### src/rtl/if_id_fetch_queue.sv
// IF/ID decoupling queue: a DEPTH-entry circular buffer of {pc, instruction} pairs
// between fetch and decode, with a one-cycle branch flush and a saturating squash counter.
module if_id_fetch_queue #(
    parameter int              XLEN         = 32,
    parameter int              DEPTH        = 4,
    parameter logic [XLEN-1:0] BUBBLE_INSTR = '0,
    parameter int              CNT_W        = 16
) (
    input  logic                     clk,
    input  logic                     reset,
    input  logic                     fetch_valid,
    input  logic [XLEN-1:0]          fetch_pc,
    input  logic [XLEN-1:0]          fetch_instr,
    output logic                     fetch_ready,
    output logic                     dec_valid,
    output logic [XLEN-1:0]          dec_pc,
    output logic [XLEN-1:0]          dec_instr,
    input  logic                     dec_ready,
    input  logic                     flush,
    output logic [$clog2(DEPTH):0]   count,
    output logic                     full,
    output logic                     empty,
    output logic [CNT_W-1:0]         flushed_cnt
);

    localparam int PTR_W = $clog2(DEPTH);
    localparam int OCC_W = PTR_W + 1;
    localparam int SUM_W = ((CNT_W > OCC_W) ? CNT_W : OCC_W) + 1;
    localparam logic [OCC_W-1:0] DEPTH_CNT = OCC_W'(DEPTH);
    localparam logic [CNT_W-1:0] CNT_MAX   = '1;

    logic [PTR_W-1:0] wrPtr_q, wrPtr_d;
    logic [PTR_W-1:0] rdPtr_q, rdPtr_d;
    logic [OCC_W-1:0] count_q, count_d;
    logic [CNT_W-1:0] flushedCnt_q, flushedCnt_d;
    logic [XLEN-1:0]  pcMem_q    [DEPTH];
    logic [XLEN-1:0]  instrMem_q [DEPTH];
    logic             push;
    logic             pop;
    logic [SUM_W-1:0] flushSum;

    assign full        = (count_q == DEPTH_CNT);
    assign empty       = (count_q == '0);
    assign fetch_ready = !full;
    assign dec_valid   = !empty;
    assign push        = fetch_valid & fetch_ready;
    assign pop         = dec_valid & dec_ready;
    assign count       = count_q;
    assign flushed_cnt = flushedCnt_q;

    // Head is masked while empty so stale or uninitialised storage never reaches decode.
    assign dec_pc    = dec_valid ? pcMem_q[rdPtr_q]    : '0;
    assign dec_instr = dec_valid ? instrMem_q[rdPtr_q] : BUBBLE_INSTR;

    always_comb begin
        wrPtr_d      = wrPtr_q;
        rdPtr_d      = rdPtr_q;
        count_d      = count_q;
        flushedCnt_d = flushedCnt_q;
        flushSum     = SUM_W'(flushedCnt_q) + SUM_W'(count_q);
        if (flush) begin
            wrPtr_d = '0;
            rdPtr_d = '0;
            count_d = '0;
            if (flushSum > SUM_W'(CNT_MAX)) begin
                flushedCnt_d = CNT_MAX;
            end else begin
                flushedCnt_d = flushSum[CNT_W-1:0];
            end
        end else begin
            if (push) begin
                wrPtr_d = wrPtr_q + 1'b1;
            end
            if (pop) begin
                rdPtr_d = rdPtr_q + 1'b1;
            end
            case ({push, pop})
                2'b10:   count_d = count_q + 1'b1;
                2'b01:   count_d = count_q - 1'b1;
                default: count_d = count_q;
            endcase
        end
    end

    always_ff @(posedge clk) begin
        if (reset) begin
            wrPtr_q      <= '0;
            rdPtr_q      <= '0;
            count_q      <= '0;
            flushedCnt_q <= '0;
        end else begin
            wrPtr_q      <= wrPtr_d;
            rdPtr_q      <= rdPtr_d;
            count_q      <= count_d;
            flushedCnt_q <= flushedCnt_d;
        end
    end

    // Storage has no reset; an entry is only ever read after it has been written.
    always_ff @(posedge clk) begin
        if (!reset && !flush && push) begin
            pcMem_q[wrPtr_q]    <= fetch_pc;
            instrMem_q[wrPtr_q] <= fetch_instr;
        end
    end

endmodule

### config.mk
export PLATFORM = ihp-sg13g2
export DESIGN_NAME = if_id_fetch_queue
export DESIGN_NICKNAME = d
export VERILOG_FILES = /design/src/rtl/if_id_fetch_queue.sv
export SDC_FILE = /design/constraint.sdc
export NUM_CORES = 1
export LEC_CHECK = 0
export ABC_CLOCK_PERIOD_IN_PS = 1450
export CORE_MARGIN = 30
export CORE_UTILIZATION = 60
export DETAILED_ROUTE_END_ITERATION = 8
export DONT_BUFFER_PORTS = 1
export GPL_ROUTABILITY_DRIVEN = 0
export PLACE_DENSITY_LB_ADDON = 0.08
export SLEW_MARGIN = 10
export SYNTH_ARGS = -nofsm -noshare
export SYNTH_HDL_FRONTEND = slang
export SYNTH_SLANG_ARGS = --single-unit
### constraint.sdc
create_clock -name clk -period 1.45 [get_ports clk]
set_input_delay 0.0725 -clock clk [delete_from_list [all_inputs] [get_ports clk]]
set_output_delay 0.0725 -clock clk [all_outputs]
set_load 0.01 [all_outputs]
### ihp-sg13g2_excerpts/config.mk
# From ihp-sg13g2/config.mk (excerpt)
# A value set with ?= is a default, which the design's own settings replace.
export DONT_USE_CELLS += \
sg13g2_lgcp_1 \
sg13g2_sighold \
sg13g2_slgcp_1 \
sg13g2_dfrbp_2
export CORE_MARGIN ?= 17.5
export PLACE_DENSITY ?= 0.65
export MIN_ROUTING_LAYER    ?= Metal2
export MAX_ROUTING_LAYER    ?= Metal5
### ihp-sg13g2_excerpts/tech.lef
# From ihp-sg13g2/lef/sg13g2_tech.lef (excerpt)
LAYER Metal2
  TYPE ROUTING ;
  DIRECTION VERTICAL ;
  PITCH 0.48 ;
  WIDTH 0.20 ;
END Metal2
LAYER Metal3
  TYPE ROUTING ;
  DIRECTION HORIZONTAL ;
  PITCH 0.42 ;
  WIDTH 0.20 ;
END Metal3
LAYER Metal4
  TYPE ROUTING ;
  DIRECTION VERTICAL ;
  PITCH 0.48 ;
  WIDTH 0.20 ;
END Metal4
LAYER Metal5
  TYPE ROUTING ;
  DIRECTION HORIZONTAL ;
  PITCH 0.42 ;
  WIDTH 0.20 ;
END Metal5
# From ihp-sg13g2/lef/sg13g2_stdcell.lef (excerpt)
SITE CoreSite
  CLASS CORE ;
  SIZE 0.48 BY 3.78 ;
END CoreSite
### ihp-sg13g2_excerpts/setRC.tcl
# From ihp-sg13g2/setRC.tcl (excerpt)
# kohm/um and pF/um, for estimates until the routed wires are extracted.
set_layer_rc -layer Metal2 -resistance 2.53519E-03 -capacitance 1.69121E-04
set_layer_rc -layer Metal3 -resistance 1.54329E-03 -capacitance 1.82832E-04
set_layer_rc -layer Metal4 -resistance 6.31424E-04 -capacitance 1.66454E-04
set_layer_rc -layer Metal5 -resistance 6.84051E-04 -capacitance 8.57431E-05
set_wire_rc -signal -resistance 2.07259E-03 -capacitance 1.73072E-04
set_wire_rc -clock -resistance 2.48603E-03 -capacitance 1.44812E-04
### ihp-sg13g2_excerpts/cells.lib
/* Parts of the Liberty data used for synthesis and timing (excerpt, values as in the source).
   Cells: for some kinds of gate, the type with the most instances after synthesis of run 1. It also
   covers part of the worst setup path after layout of run 1. Some of that path's arcs have their
   delay table, in full. Further tables are examples, with their first few index points only.
   Everything else is left out. */
/* ihp-sg13g2/lib/sg13g2_stdcell_typ_1p20V_25C.lib */
library (sg13g2_stdcell_typ_1p20V_25C) {
  delay_model : table_lookup;
  capacitive_load_unit (1,pf);
  leakage_power_unit : "1pW";
  time_unit : "1ns";
  voltage_unit : "1V";
  input_threshold_pct_fall : 50;
  input_threshold_pct_rise : 50;
  nom_temperature : 25;
  nom_voltage : 1.2;
  output_threshold_pct_fall : 50;
  output_threshold_pct_rise : 50;
  slew_lower_threshold_pct_fall : 20;
  slew_lower_threshold_pct_rise : 20;
  slew_upper_threshold_pct_fall : 80;
  slew_upper_threshold_pct_rise : 80;
  operating_conditions (sg13g2_stdcell_typ_1p20V_25C) {
    process : 1;
    temperature : 25;
    voltage : 1.2;
  }
  lu_table_template (TIMING_DELAY_7x7ds1) {
    variable_1 : input_net_transition;
    variable_2 : total_output_net_capacitance;
  }
  power_lut_template (passive_POWER_7x1ds1) {
    variable_1 : input_transition_time;
  }
  cell (sg13g2_and2_1) {
    area : 9.072;
    cell_leakage_power : 137.61;
    pin (X) {
      direction : "output";
      function : "(A*B)";
    }
    pin (A) {
      direction : "input";
      capacitance : 0.00254256;
    }
    pin (B) {
      direction : "input";
      capacitance : 0.00253612;
    }
  }
  cell (sg13g2_dfrbpq_1) {
    area : 48.9888;
    cell_leakage_power : 510.516;
    pin (Q) {
      direction : "output";
      function : "IQ";
    }
    pin (CLK) {
      direction : "input";
      capacitance : 0.00276968;
      internal_power () {
        rise_power (passive_POWER_7x1ds1) {
          index_1 ("0.0186, 0.0966, 0.174");
          values ( \
            "0.0110468, 0.0106605, 0.0106869" \
          );
        }
      }
    }
    pin (D) {
      direction : "input";
      capacitance : 0.00141962;
    }
    pin (RESET_B) {
      direction : "input";
      capacitance : 0.00508666;
    }
    ff (IQ,IQN) {
      clear : "RESET_B'";
      clocked_on : "CLK";
      next_state : "D";
    }
  }
  cell (sg13g2_dfrbpq_2) {
    area : 50.8032;
    pin (Q) {
      direction : "output";
      function : "IQ";
      timing () {
        related_pin : "CLK";
        timing_sense : non_unate;
        timing_type : rising_edge;
        cell_rise (TIMING_DELAY_7x7ds1) {
          index_1 ("0.0186, 0.0966, 0.174, 0.3294, 0.6408, 1.263, 2.5074");
          index_2 ("0.001, 0.0468, 0.078, 0.1296, 0.216, 0.36, 0.6");
          values ( \
            "0.167479, 0.239245, 0.282804, 0.354412, 0.474129, 0.673521, 1.006", \
            "0.205028, 0.276785, 0.320311, 0.392013, 0.511729, 0.711206, 1.04357", \
            "0.230715, 0.302456, 0.345941, 0.417511, 0.537241, 0.736556, 1.0695", \
            "0.269105, 0.340814, 0.384362, 0.455974, 0.575667, 0.774967, 1.10725", \
            "0.3243, 0.396061, 0.439583, 0.511148, 0.630938, 0.830225, 1.16242", \
            "0.400433, 0.47233, 0.515871, 0.587529, 0.707205, 0.906748, 1.23883", \
            "0.502744, 0.575123, 0.618683, 0.690349, 0.810033, 1.00941, 1.34157" \
          );
        }
      }
    }
    pin (CLK) {
      direction : "input";
      capacitance : 0.00277906;
    }
    pin (D) {
      direction : "input";
      capacitance : 0.00142328;
    }
    pin (RESET_B) {
      direction : "input";
      capacitance : 0.00513072;
    }
    ff (IQ,IQN) {
      clear : "RESET_B'";
      clocked_on : "CLK";
      next_state : "D";
    }
  }
  cell (sg13g2_mux2_1) {
    area : 18.144;
    cell_leakage_power : 246.339;
    pin (X) {
      direction : "output";
      function : "(!S*A0)+(S*A1)";
    }
    pin (A0) {
      direction : "input";
      capacitance : 0.00278055;
    }
    pin (A1) {
      direction : "input";
      capacitance : 0.00288461;
    }
    pin (S) {
      direction : "input";
      capacitance : 0.00505031;
    }
  }
  cell (sg13g2_o21ai_1) {
    area : 9.072;
    pin (Y) {
      direction : "output";
      function : "!((A1+A2)*B1)";
      timing () {
        related_pin : "A2";
        timing_sense : negative_unate;
        timing_type : combinational;
        cell_rise (TIMING_DELAY_7x7ds1) {
          index_1 ("0.0186, 0.0966, 0.174, 0.3294, 0.6408, 1.263, 2.5074");
          index_2 ("0.001, 0.0234, 0.039, 0.0648, 0.108, 0.18, 0.3");
          values ( \
            "0.0584838, 0.216364, 0.323736, 0.501108, 0.797254, 1.29094, 2.11355", \
            "0.0878974, 0.251992, 0.359716, 0.537206, 0.834034, 1.32767, 2.1505", \
            "0.108542, 0.286795, 0.394957, 0.572486, 0.869307, 1.3633, 2.186", \
            "0.138326, 0.351492, 0.466028, 0.646014, 0.942668, 1.43697, 2.25916", \
            "0.182284, 0.454787, 0.590403, 0.787454, 1.09313, 1.58775, 2.4096", \
            "0.246029, 0.602823, 0.773941, 1.01491, 1.36082, 1.8818, 2.7062", \
            "0.341258, 0.812032, 1.03885, 1.34698, 1.78162, 2.39048, 3.28783" \
          );
        }
      }
    }
    pin (A1) {
      direction : "input";
      capacitance : 0.00337155;
    }
    pin (A2) {
      direction : "input";
      capacitance : 0.0033406;
    }
    pin (B1) {
      direction : "input";
      capacitance : 0.00320963;
    }
  }
}
# ---- Cells and area after synthesis of run 1, for the excerpt's cell types
# cell n total_area_um2
set synth_cell_usage {}
lappend synth_cell_usage {dfrbpq_1 281 13765.9}
lappend synth_cell_usage {mux2_1 257 4663.0}
lappend synth_cell_usage {and2_1 66 598.8}
lappend synth_cell_usage {o21ai_1 9 81.6}
lappend synth_cell_usage {{types not in the excerpt (34)} 239 4470.6}
lappend synth_cell_usage {total 852 23579.9}

# ---- Slew, load and delay along the final worst setup path of run 1
# With extracted wires. A load is pins plus wire; the timer also models wire resistance, so a delay can differ from the table's value at that load.
dict set report layout_path_start {
  path_kind {flip-flop to flip-flop}
  launch_clock_arrival_ns 0.3062
}
# cell arc edges wire_delay_in_ns input_transition_ns fanout load_cap_pF cell_delay_ns
set layout_path_arcs {}
lappend layout_path_arcs {dfrbpq_2 {CLK -> Q} {rise -> rise} 0.0000 0.0246 7 0.0333 0.2206}
lappend layout_path_arcs {nand2b_1 {B -> Y} {rise -> fall} 0.0005 0.0782 2 0.0094 0.0947}
lappend layout_path_arcs {o21ai_1 {A2 -> Y} {fall -> rise} 0.0001 0.0706 1 0.0056 0.1112}
lappend layout_path_arcs {buf_4 {A -> X} {rise -> rise} 0.0001 0.0948 7 0.0501 0.1515}
lappend layout_path_arcs {or4_1 {A -> X} {rise -> rise} 0.0017 0.0662 3 0.0256 0.1694}
lappend layout_path_arcs {buf_8 {A -> X} {rise -> rise} 0.0001 0.1121 8 0.0575 0.1206}
lappend layout_path_arcs {buf_2 {A -> X} {rise -> rise} 0.0014 0.0438 7 0.0568 0.1518}
lappend layout_path_arcs {mux2_1 {S -> X} {rise -> fall} 0.0009 0.1223 1 0.0058 0.1930}
dict set report layout_path_end {
  arrival_time_ns 1.5238
  required_ns 1.6298
  slack_ns 0.1060
}

==> reports/results.ini, run 1 <==
[global_routing]
grt_pass1_vias = 8245
grt_max_degree = 14
grt_pass1_wl_um = 62100
grt-ovfl-total = 0
grt_usage = 0.0811
antenna_found_initial = 0

[floorplan]
nWellTaps = 0
core-area_mm2 = 0.0389
num_rows = 52
die_w_um = 258
die_h_um = 258
start_util = 0.607
io_pins = 156
floorplan.die_area_mm2 = 0.0667

[setup_path]
start_kind = flop
rrSetupSlack_ns = 0.11
required_ns = 1.63
path_max_fanout = 8
reg2reg_depth = 7
crit_type = reg2reg
cp_cell_sequence = nand2b_1, o21ai_1, buf_4, or4_1, buf_8, buf_2, mux2_1
crit_start = count[2]
max_stage_delay_ns = 0.22
rr_startpoint = count[2]
reg2reg_to = pcMem_q[3][21]
worstPathArrival_ns = 1.52
end_kind = flop
slowest_stage = dfrbpq_2

[logic_synthesis]
ys_ff_latch = 281
postSynthCellCount = 852
synth_cell_type_count = 38
ys.flop_type = dfrbpq_1
yosysSeqAreaShare = 0.584
syn_area_per_cell_um2 = 27.7
netlist_area_mm2 = 0.0236
synth_top_cell_by_area = dfrbpq_1
synth_top_area_frac = 0.584
ys_top_cells_by_area = dfrbpq_1, mux2_1, mux4_1, and2_1, buf_8
ys_warn_count = 1

[worst_hold_path]
whs_path_depth = 3
whs_endpoint = count[2]
hold_start = fetch_valid
hold_class = in2reg

[timing]
rsz0062_at_grt = false
skew_ns = 0.0117
setup_viol = 0
setup_tns_ns = 0
finalMaxSlewViolations = 0
period_needed_ns = 1.34
final.period_utilization = 0.927
hold_viol = 0
relSlewSlack = 0.895
fanout_violations = 0
fmax_mhz = 744
worst_slew_pin_slew_ns = 0.263

[detailed_routing]
drtIter0Drc = 285
avgRoutedWirePerCell_um = 31.7
routed_wl_um = 41300
ant_nets = 0
vias = 7352
drc_errors = 0
drt-pass1-iter-count = 4
drt-vias-per-instance = 5.63

[power_and_ir_drop]
p_seq_frac = 0.592
p_total_mw = 20.2
p_sw_mw = 3.09
power.internal_mw = 17.2
peakVddDrop_uv = 12500
swShare = 0.153
powerDensity_mw_per_mm2 = 695
p_leak_nw = 849
combPwrFrac = 0.072
p_clk_frac = 0.336

[clock_network]
clock-sinks = 281
htree_levels = 3
path_clk_slew_ns = 0.03
root_buffer = buf_8
cts_buffer_depth = 3
cts-buffers-inserted = 45
cts_tree = built
clk_latency_ns = 0.31

[layout]
nNetsFinal = 1370
fillers = 1450
n_antenna_cell = 0
final_cell_mix = tiehi, dfrbpq_1, mux2_1, dlygate4sd3_1, and2_1
layout-drive-gt1-share = 0.0950
final_common_cell = tiehi
area_delta_synth_final_pct = 23.6

[placed_design]
io_buffers = 0
dpl.hpwl_um = 31100

[run_status]
run_status = finished, final reports clean

[flow_run]
cap_viol_max_count = 0

==> power by group through the flow <==
stage | clock [mW] | combinational [mW] | sequential [mW]
6_report | 6.80 | 1.46 | 12.0
5_1_grt | 7.14 | 1.59 | 12.1
4_1_cts | 6.87 | 1.45 | 12.0
3_5_place_dp | 0 | 1.26 | 12.1
3_3_place_gp | 0 | 1.24 | 12.0
2_1_floorplan | 0 | 1.08 | 11.9
==> per-stage QoR <==
| step | setup WS, ns | cell area [µm²] | util | cells | hold slack (ns) |
|---|---|---|---|---|---|
| after floorplan | 0.331 | 25600 | - | 1132 | 0.202 |
| final | 0.106 | 29100 | 0.750 | 1305 | 0.0445 |
| after CTS | 0.00165 | 29000 | 0.747 | 1300 | 0.0171 |
| after global placement | 0.0651 | 25800 | 0.665 | 1181 | 0.137 |
| after global routing | 0.00312 | 29100 | 0.750 | 1305 | 0.0122 |
| after detailed placement | 0.0629 | 25800 | 0.665 | 1181 | 0.139 |
==> sequential cells by signal, summed over array words and instances (netlist names), named ones only <==
name	flops
count	3
pcMem_q	128
flushed_cnt	16
instrMem_q	128
rdPtr_q	2
wrPtr_q	2
==> synth_stat cells (all sizes together) (2+ instances only) <==
cell type,number
a21oi,14
a221oi,3
a22oi,2
and2,66
and4,4
buf,60
dfrbpq,281
inv,13
mux2,257
mux4,64
nand2,10
nand2b,3
nand4,5
nor2,17
nor2b,5
nor3,13
nor4,6
o21ai,9
or2,3
xnor2,5
xor2,5
==> repair_timing <==
action	CTS	global route
hold buffers	68	0
setup buffers	0	3
pin swaps	0	2
endpoints found under the hold margin	279	0
gates resized for setup	8	16
endpoints found under the setup margin	61	216
==> metal layers <==
layer   vias to the layer above  track usage  share of wire  routed length (µm)
Metal1                     4020            -              -                   -
Metal5                        -            0              0                   0
Metal3                       50        0.131           0.45               18400
Metal4                        0    0.0000652         0.0085                 350
Metal2                     3282        0.200           0.55               22600
==> how the worst max path moves through the flow <==
stage / to / slack, ns / cells after the start
5_1_grt: pcMem_q[3][21] / 0.003 / 7
4_1_cts: dec_instr[17] / 0.002 / 7
3_3_place_gp: flushed_cnt[2] / 0.07 / 7
2_1_floorplan: instrMem_q[2][0] / 0.33 / 7
6_report: pcMem_q[3][21] / 0.11 / 7
3_5_place_dp: instrMem_q[3][6] / 0.06 / 7
==> logic make-up after synthesis <==
family / count (synthesis) / synth area share
simple gates: 137 / 0.0564
buf+inv: 73 / 0.0400
compound gates: 29 / 0.0122
mux: 321 / 0.301
xor+xnor: 10 / 0.00616
flops: 281 / 0.584
other cells: 1 / 0.000308
==> cell type report <==
class	instances	area, µm²	share of cell area
clock buffer	50	2070	0.0711
timing repair buffer	182	2300	0.0789
multi-input combinational	497	8870	0.305
sequential	281	13800	0.473
clock inverter	1	5.44	0.000187
inverter	13	78.0	0.00268
tie	281	2040	0.0700
==> critical path: cells and delay by family (launching register included) <==
kind / cells / cell delay [ns]
DFF: 1 / 0.22
buffers and inverters: 3 / 0.42
and+or+nand+nor: 2 / 0.26
muxes: 1 / 0.19
AOI/OAI and AO/OA: 1 / 0.11
Power figures use the tool's default switching activity.
==> run 2: changes to the inputs <==
ABC_AREA = 1   (was default)
PLACE_DENSITY_LB_ADDON = 0.15   (was 0.08)
==> reports/results.ini, run 2 <==
[run_status]
run_status = finished, final reports clean

[layout]
final_cell_mix = o21ai_1, tiehi, dfrbpq_1, nand2_1, inv_1
fin_area_mm2 = 0.0308
nNetsFinal = 2127
fillers = 1697
final_common_cell = o21ai_1
final_cells = 2062
layout-drive-gt1-share = 0.0999
post-route-util = 0.767
n_antenna_cell = 0
area_delta_synth_final_pct = 27.3
register_area_mm2 = 0.0138
multi_input_area_mm2 = 0.00888

[logic_synthesis]
ys_top_cells_by_count = o21ai_1, dfrbpq_1, nand2_1
synthXorXnorAreaFrac = 0.00539
synth_comb_area_leader = compound AO/OA/AOI/OAI gates
synth_top_cell_by_area = dfrbpq_1
postSynthCellCount = 1552
ys.flop_type = dfrbpq_1
synthMuxAreaShare = 0
netlist_area_mm2 = 0.0242
synth_compound_area_frac = 0.181
synth_cell_type_count = 24
synth_top_area_frac = 0.568
synth_simple_gate_area_share = 0.171
ys_warn_count = 1
syn_area_per_cell_um2 = 15.6
ys_top_cells_by_area = dfrbpq_1, o21ai_1, nand2_1, a21oi_1, nand2b_1
yosysSeqAreaShare = 0.568
ys_ff_latch = 281
synth.most_common_cell = o21ai_1

[placed_design]
dpl.hpwl_um = 36400
pre_cts_slack_ns = -0.116
io_buffers = 0
dp_cells = 1924
placed_cell_area_mm2 = 0.0270

[detailed_routing]
routed_wl_um = 49800
drt-pass1-iter-count = 5
drt-vias-per-instance = 5.56
drtIter0Drc = 651
avgRoutedWirePerCell_um = 24.2
vias = 11500
ant_nets = 0
drc_errors = 0

[worst_hold_path]
whs_path_depth = 6
hold_class = in2reg
hold_start = flush
whs_endpoint = flushed_cnt[14]

[floorplan]
die_h_um = 261
die_w_um = 261
io_pins = 156
start_util = 0.602
num_rows = 53
core-area_mm2 = 0.0402
nWellTaps = 0
floorplan.die_area_mm2 = 0.0681

[power_and_ir_drop]
peakVddDrop_uv = 17100
powerDensity_mw_per_mm2 = 658
p_total_mw = 20.3
p_leak_nw = 799

[global_routing]
grt_usage = 0.0925
grt_pass1_wl_um = 76300
grt-ovfl-total = 0
antenna_found_initial = 0
grt_max_degree = 14
grt_pass1_vias = 11400

[timing]
hold_viol = 0
fanout_violations = 0
final.period_utilization = 0.954
finalMaxSlewViolations = 0
fin_hold_ws_ns = 0.0895
setup_ws_ns = 0.0672
worst_slew_pin_slew_ns = 0.277
setup_viol = 0
period_needed_ns = 1.38
setup_tns_ns = 0
fmax_mhz = 723
relSlewSlack = 0.889
skew_ns = 0.00866

[clock_network]
cts-buffers-inserted = 45
clk_latency_ns = 0.31
cts_tree = built
cts_buffer_depth = 3
htree_levels = 3
path_clk_slew_ns = 0.03
clock-sinks = 281
root_buffer = buf_8

[setup_path]
crit_type = reg2reg
reg2reg_to = flushed_cnt[10]
end_kind = flop
path_max_fanout = 4
worstPathArrival_ns = 1.56
required_ns = 1.63
reg2reg_depth = 9
rr_startpoint = count[2]
rrSetupSlack_ns = 0.07
start_kind = flop

[flow_run]
cap_viol_max_count = 0

## run 2: changes by cell type in the layout (fill, tap and decap cells not counted), moves of 34 or more
| cell | previous run | this run |
|---|---|---|
| nand2b_1 | 2 | 130 |
| a21oi_2 | 0 | 34 |
| mux2_1 | 257 | 0 |
| inv_1 | 12 | 153 |
| buf_1 | 56 | 121 |
| nand3_1 | 1 | 71 |
| nand2_1 | 9 | 272 |
| mux4_1 | 64 | 0 |
| o21ai_1 | 9 | 327 |
| and2_1 | 65 | 0 |
| a21oi_1 | 14 | 119 |
## run 2: critical path: stages (launching register included)
cell	delay, ns
dfrbpq_1	0.25
xor2_1	0.19
nand2_2	0.08
nand2_2	0.06
nand4_1	0.12
buf_2	0.11
nor3_2	0.13
nand4_1	0.19
nand2_2	0.08
a21oi_2	0.05
## run 2: report_power, final
group	switching [mW]	total [mW]	internal, mW
Sequential	0.280	11.9	11.6
Combinational	0.820	1.54	0.715
Clock	2.28	6.83	4.55
Total	3.38	20.3	16.9
## run 2: kinds of logic after synthesis
kind of cell	after synthesis
compound gates	481
flops	281
simple gates	511
other cells	1
buf+inv	269
xor+xnor	9
## run 2: how the worst max path moves through the flow
stage | depth (start not counted) | end | from
2_1_floorplan | 9 | flushed_cnt[10] | count[0]
3_3_place_gp | 11 | instrMem_q[3][21] | count[1]
3_5_place_dp | 12 | instrMem_q[3][18] | count[1]
4_1_cts | 7 | dec_instr[6] | flop
5_1_grt | 13 | pcMem_q[3][6] | count[1]
6_report | 9 | flushed_cnt[10] | count[2]
## run 2: per-layer routing
layer | global-route usage | vias to the layer above | routed length, µm
Metal5 | 0 | - | 16
Metal4 | 0.00106 | 2 | 1580
Metal3 | 0.145 | 262 | 21200
Metal2 | 0.233 | 5188 | 27000
Metal1 | - | 6018 | -
## run 2: final cells by class
type	count	area share
clock buffers	50	0.0672
clock inverters	1	0.000177
inverters	156	0.0279
multi-input cells	1001	0.288
flip-flops and latches	281	0.447
tie cells	281	0.0662
repair buffers	292	0.104
## run 2: timing repair
action	in CTS	in global routing
pin swaps	0	16
endpoints found under the hold margin	273	0
endpoints found under the setup margin	135	282
cloned	0	0
setup buffers	4	10
hold buffers	72	0
resized for setup	55	71
==> run 3: changes to the inputs <==
CELL_PAD_IN_SITES_DETAIL_PLACEMENT = 0   (was default)
CELL_PAD_IN_SITES_GLOBAL_PLACEMENT = 2   (was default)
CORE_UTILIZATION = 42   (was 60)
CTS_BUF_LIST = sg13g2_buf_4 sg13g2_buf_8   (was default)
PLACE_DENSITY_LB_ADDON = 0.1   (was 0.15)
==> reports/results.ini, run 3 (synthesis results as in run 2) <==
[detailed_routing]
ant_nets = 0
drt-pass1-iter-count = 4
avgRoutedWirePerCell_um = 24.4
drtIter0Drc = 421
drc_errors = 0
drt-vias-per-instance = 5.34
vias = 11000
routed_wl_um = 50500

[global_routing]
grt-ovfl-total = 0
grt_usage = 0.0719
grt_max_degree = 16
antenna_found_initial = 0
grt_pass1_vias = 11500
grt_pass1_wl_um = 76800

[clock_network]
cts_tree = built
htree_levels = 3
clock-sinks = 281
path_clk_slew_ns = 0.03
clk_latency_ns = 0.29
cts-buffers-inserted = 45
root_buffer = buf_8
cts_buffer_depth = 3

[setup_path]
cp_common_cell = nand2_2
crit_type = reg2reg
slowest_stage = dfrbpq_2
path_buf_inv = 1
required_ns = 1.61
max_stage_delay_ns = 0.20
start_kind = flop
end_kind = flop
critPathTopFamily = simple AND/OR/NAND/NOR gates
path_max_fanout = 4
worstPathArrival_ns = 1.51
cp_cell_sequence = nand2_2, o21ai_1, nand2_2, nand2_2, nand4_1, nor3_2, buf_2, a21oi_2, nand2b_1, a21oi_1

[timing]
skew_ns = 0.00959
relSlewSlack = 0.912
setup_viol = 0
setup_ws_ns = 0.101
fmax_mhz = 741
hold_viol = 0
period_needed_ns = 1.35
rsz0062_at_grt = true
finalMaxSlewViolations = 0
worst_slew_pin_slew_ns = 0.221
final.period_utilization = 0.931
fanout_violations = 0

[floorplan]
die_w_um = 300
start_util = 0.425
core-area_mm2 = 0.0570
die_h_um = 300
floorplan.die_area_mm2 = 0.0901
io_pins = 156
num_rows = 63
nWellTaps = 0

[power_and_ir_drop]
peakVddDrop_uv = 13100
powerDensity_mw_per_mm2 = 596
p_leak_nw = 1810
p_total_mw = 17.9

[layout]
register_area_mm2 = 0.0138
fillers = 3370
fin_area_mm2 = 0.0301
final_common_cell = o21ai_1
multi_input_area_mm2 = 0.00896
final_cell_mix = o21ai_1, tiehi, dfrbpq_1, nand2_1, inv_1
n_antenna_cell = 0
area_delta_synth_final_pct = 24.3
nNetsFinal = 2132
post-route-util = 0.528
layout-drive-gt1-share = 0.108

[flow_run]
cap_viol_max_count = 0

[placed_design]
dpl.hpwl_um = 38800
io_buffers = 0
pre_cts_slack_ns = -0.106
placed_cell_area_mm2 = 0.0273

[run_status]
run_status = finished, final reports clean

[worst_hold_path]
hold_class = in2reg

==> run 3: changes by cell type in the layout (fill, tap and decap cells not counted), moves of 3 or more <==
cell,change
buf_8,+51
buf_16,-41
a21oi_1,-19
a21oi_2,+19
buf_1,+11
buf_4,-7
dlygate4sd3_1,-7
buf_2,-3
==> run 3: where the power goes <==
group	switching (mW)	internal (mW)	total, mW
clock	2.02	2.51	4.53
combinational	0.809	0.715	1.52
sequential	0.262	11.6	11.9
==> run 3: per-layer routing <==
metal	track usage	wire length, µm	up-vias
Metal4	0	375	0
Metal5	0	0	-
Metal1	-	-	6040
Metal3	0.119	22400	66
Metal2	0.174	27700	4930
==> run 3: worst reg2reg max path, delay by kind of cell (launching register included) <==
family,cells,stage delay (ns)
DFF,1,0.20
buffers and inverters,1,0.12
AOI/OAI and AO/OA,3,0.28
and+or+nand+nor,6,0.63
==> run 3: what timing repair did <==
item,in CTS,in global routing
resized for setup,46,72
endpoints found under the hold margin,267,0
pin swaps,0,11
setup endpoints to repair,147,236
setup buffers,5,9
hold buffers,65,0
==> run 3: path summary, 6_finish.rpt <==
check	slack, ns	depth (start not counted)	endpoint	start
setup / recovery	0.10	10	flushed_cnt[9]	count[0]
hold / removal	0.03	2	instrMem_q[2][10]	fetch_instr[10]
setup reg to reg	0.10	10	flushed_cnt[9]	count[0]
hold reg to reg	0.29	2	pcMem_q[1][18]	pcMem_q[1][18]
==> run 3: final cells by class <==
| cell class | instances | share of cell area |
|---|---|---|
| Timing Repair Buffer | 297 | 0.110 |
| Clock buffer | 49 | 0.0384 |
| Inverter | 156 | 0.0284 |
| Sequential cell | 281 | 0.457 |
| Tie cell | 281 | 0.0677 |
| Multi-Input combinational cell | 1001 | 0.298 |
| Clock inverter | 2 | 0.000783 |
==> run 3: per-stage QoR <==
stage                     hold slack [ns]  cells  TNS (ns)
after detailed placement            0.136   1935     -4.52
after global routing              0.00307   2067   -0.0706
after CTS                         0.00807   2056         0
final                              0.0258   2067         0
after floorplan                     0.212   1832         0
after global placement              0.134   1932     -1.91
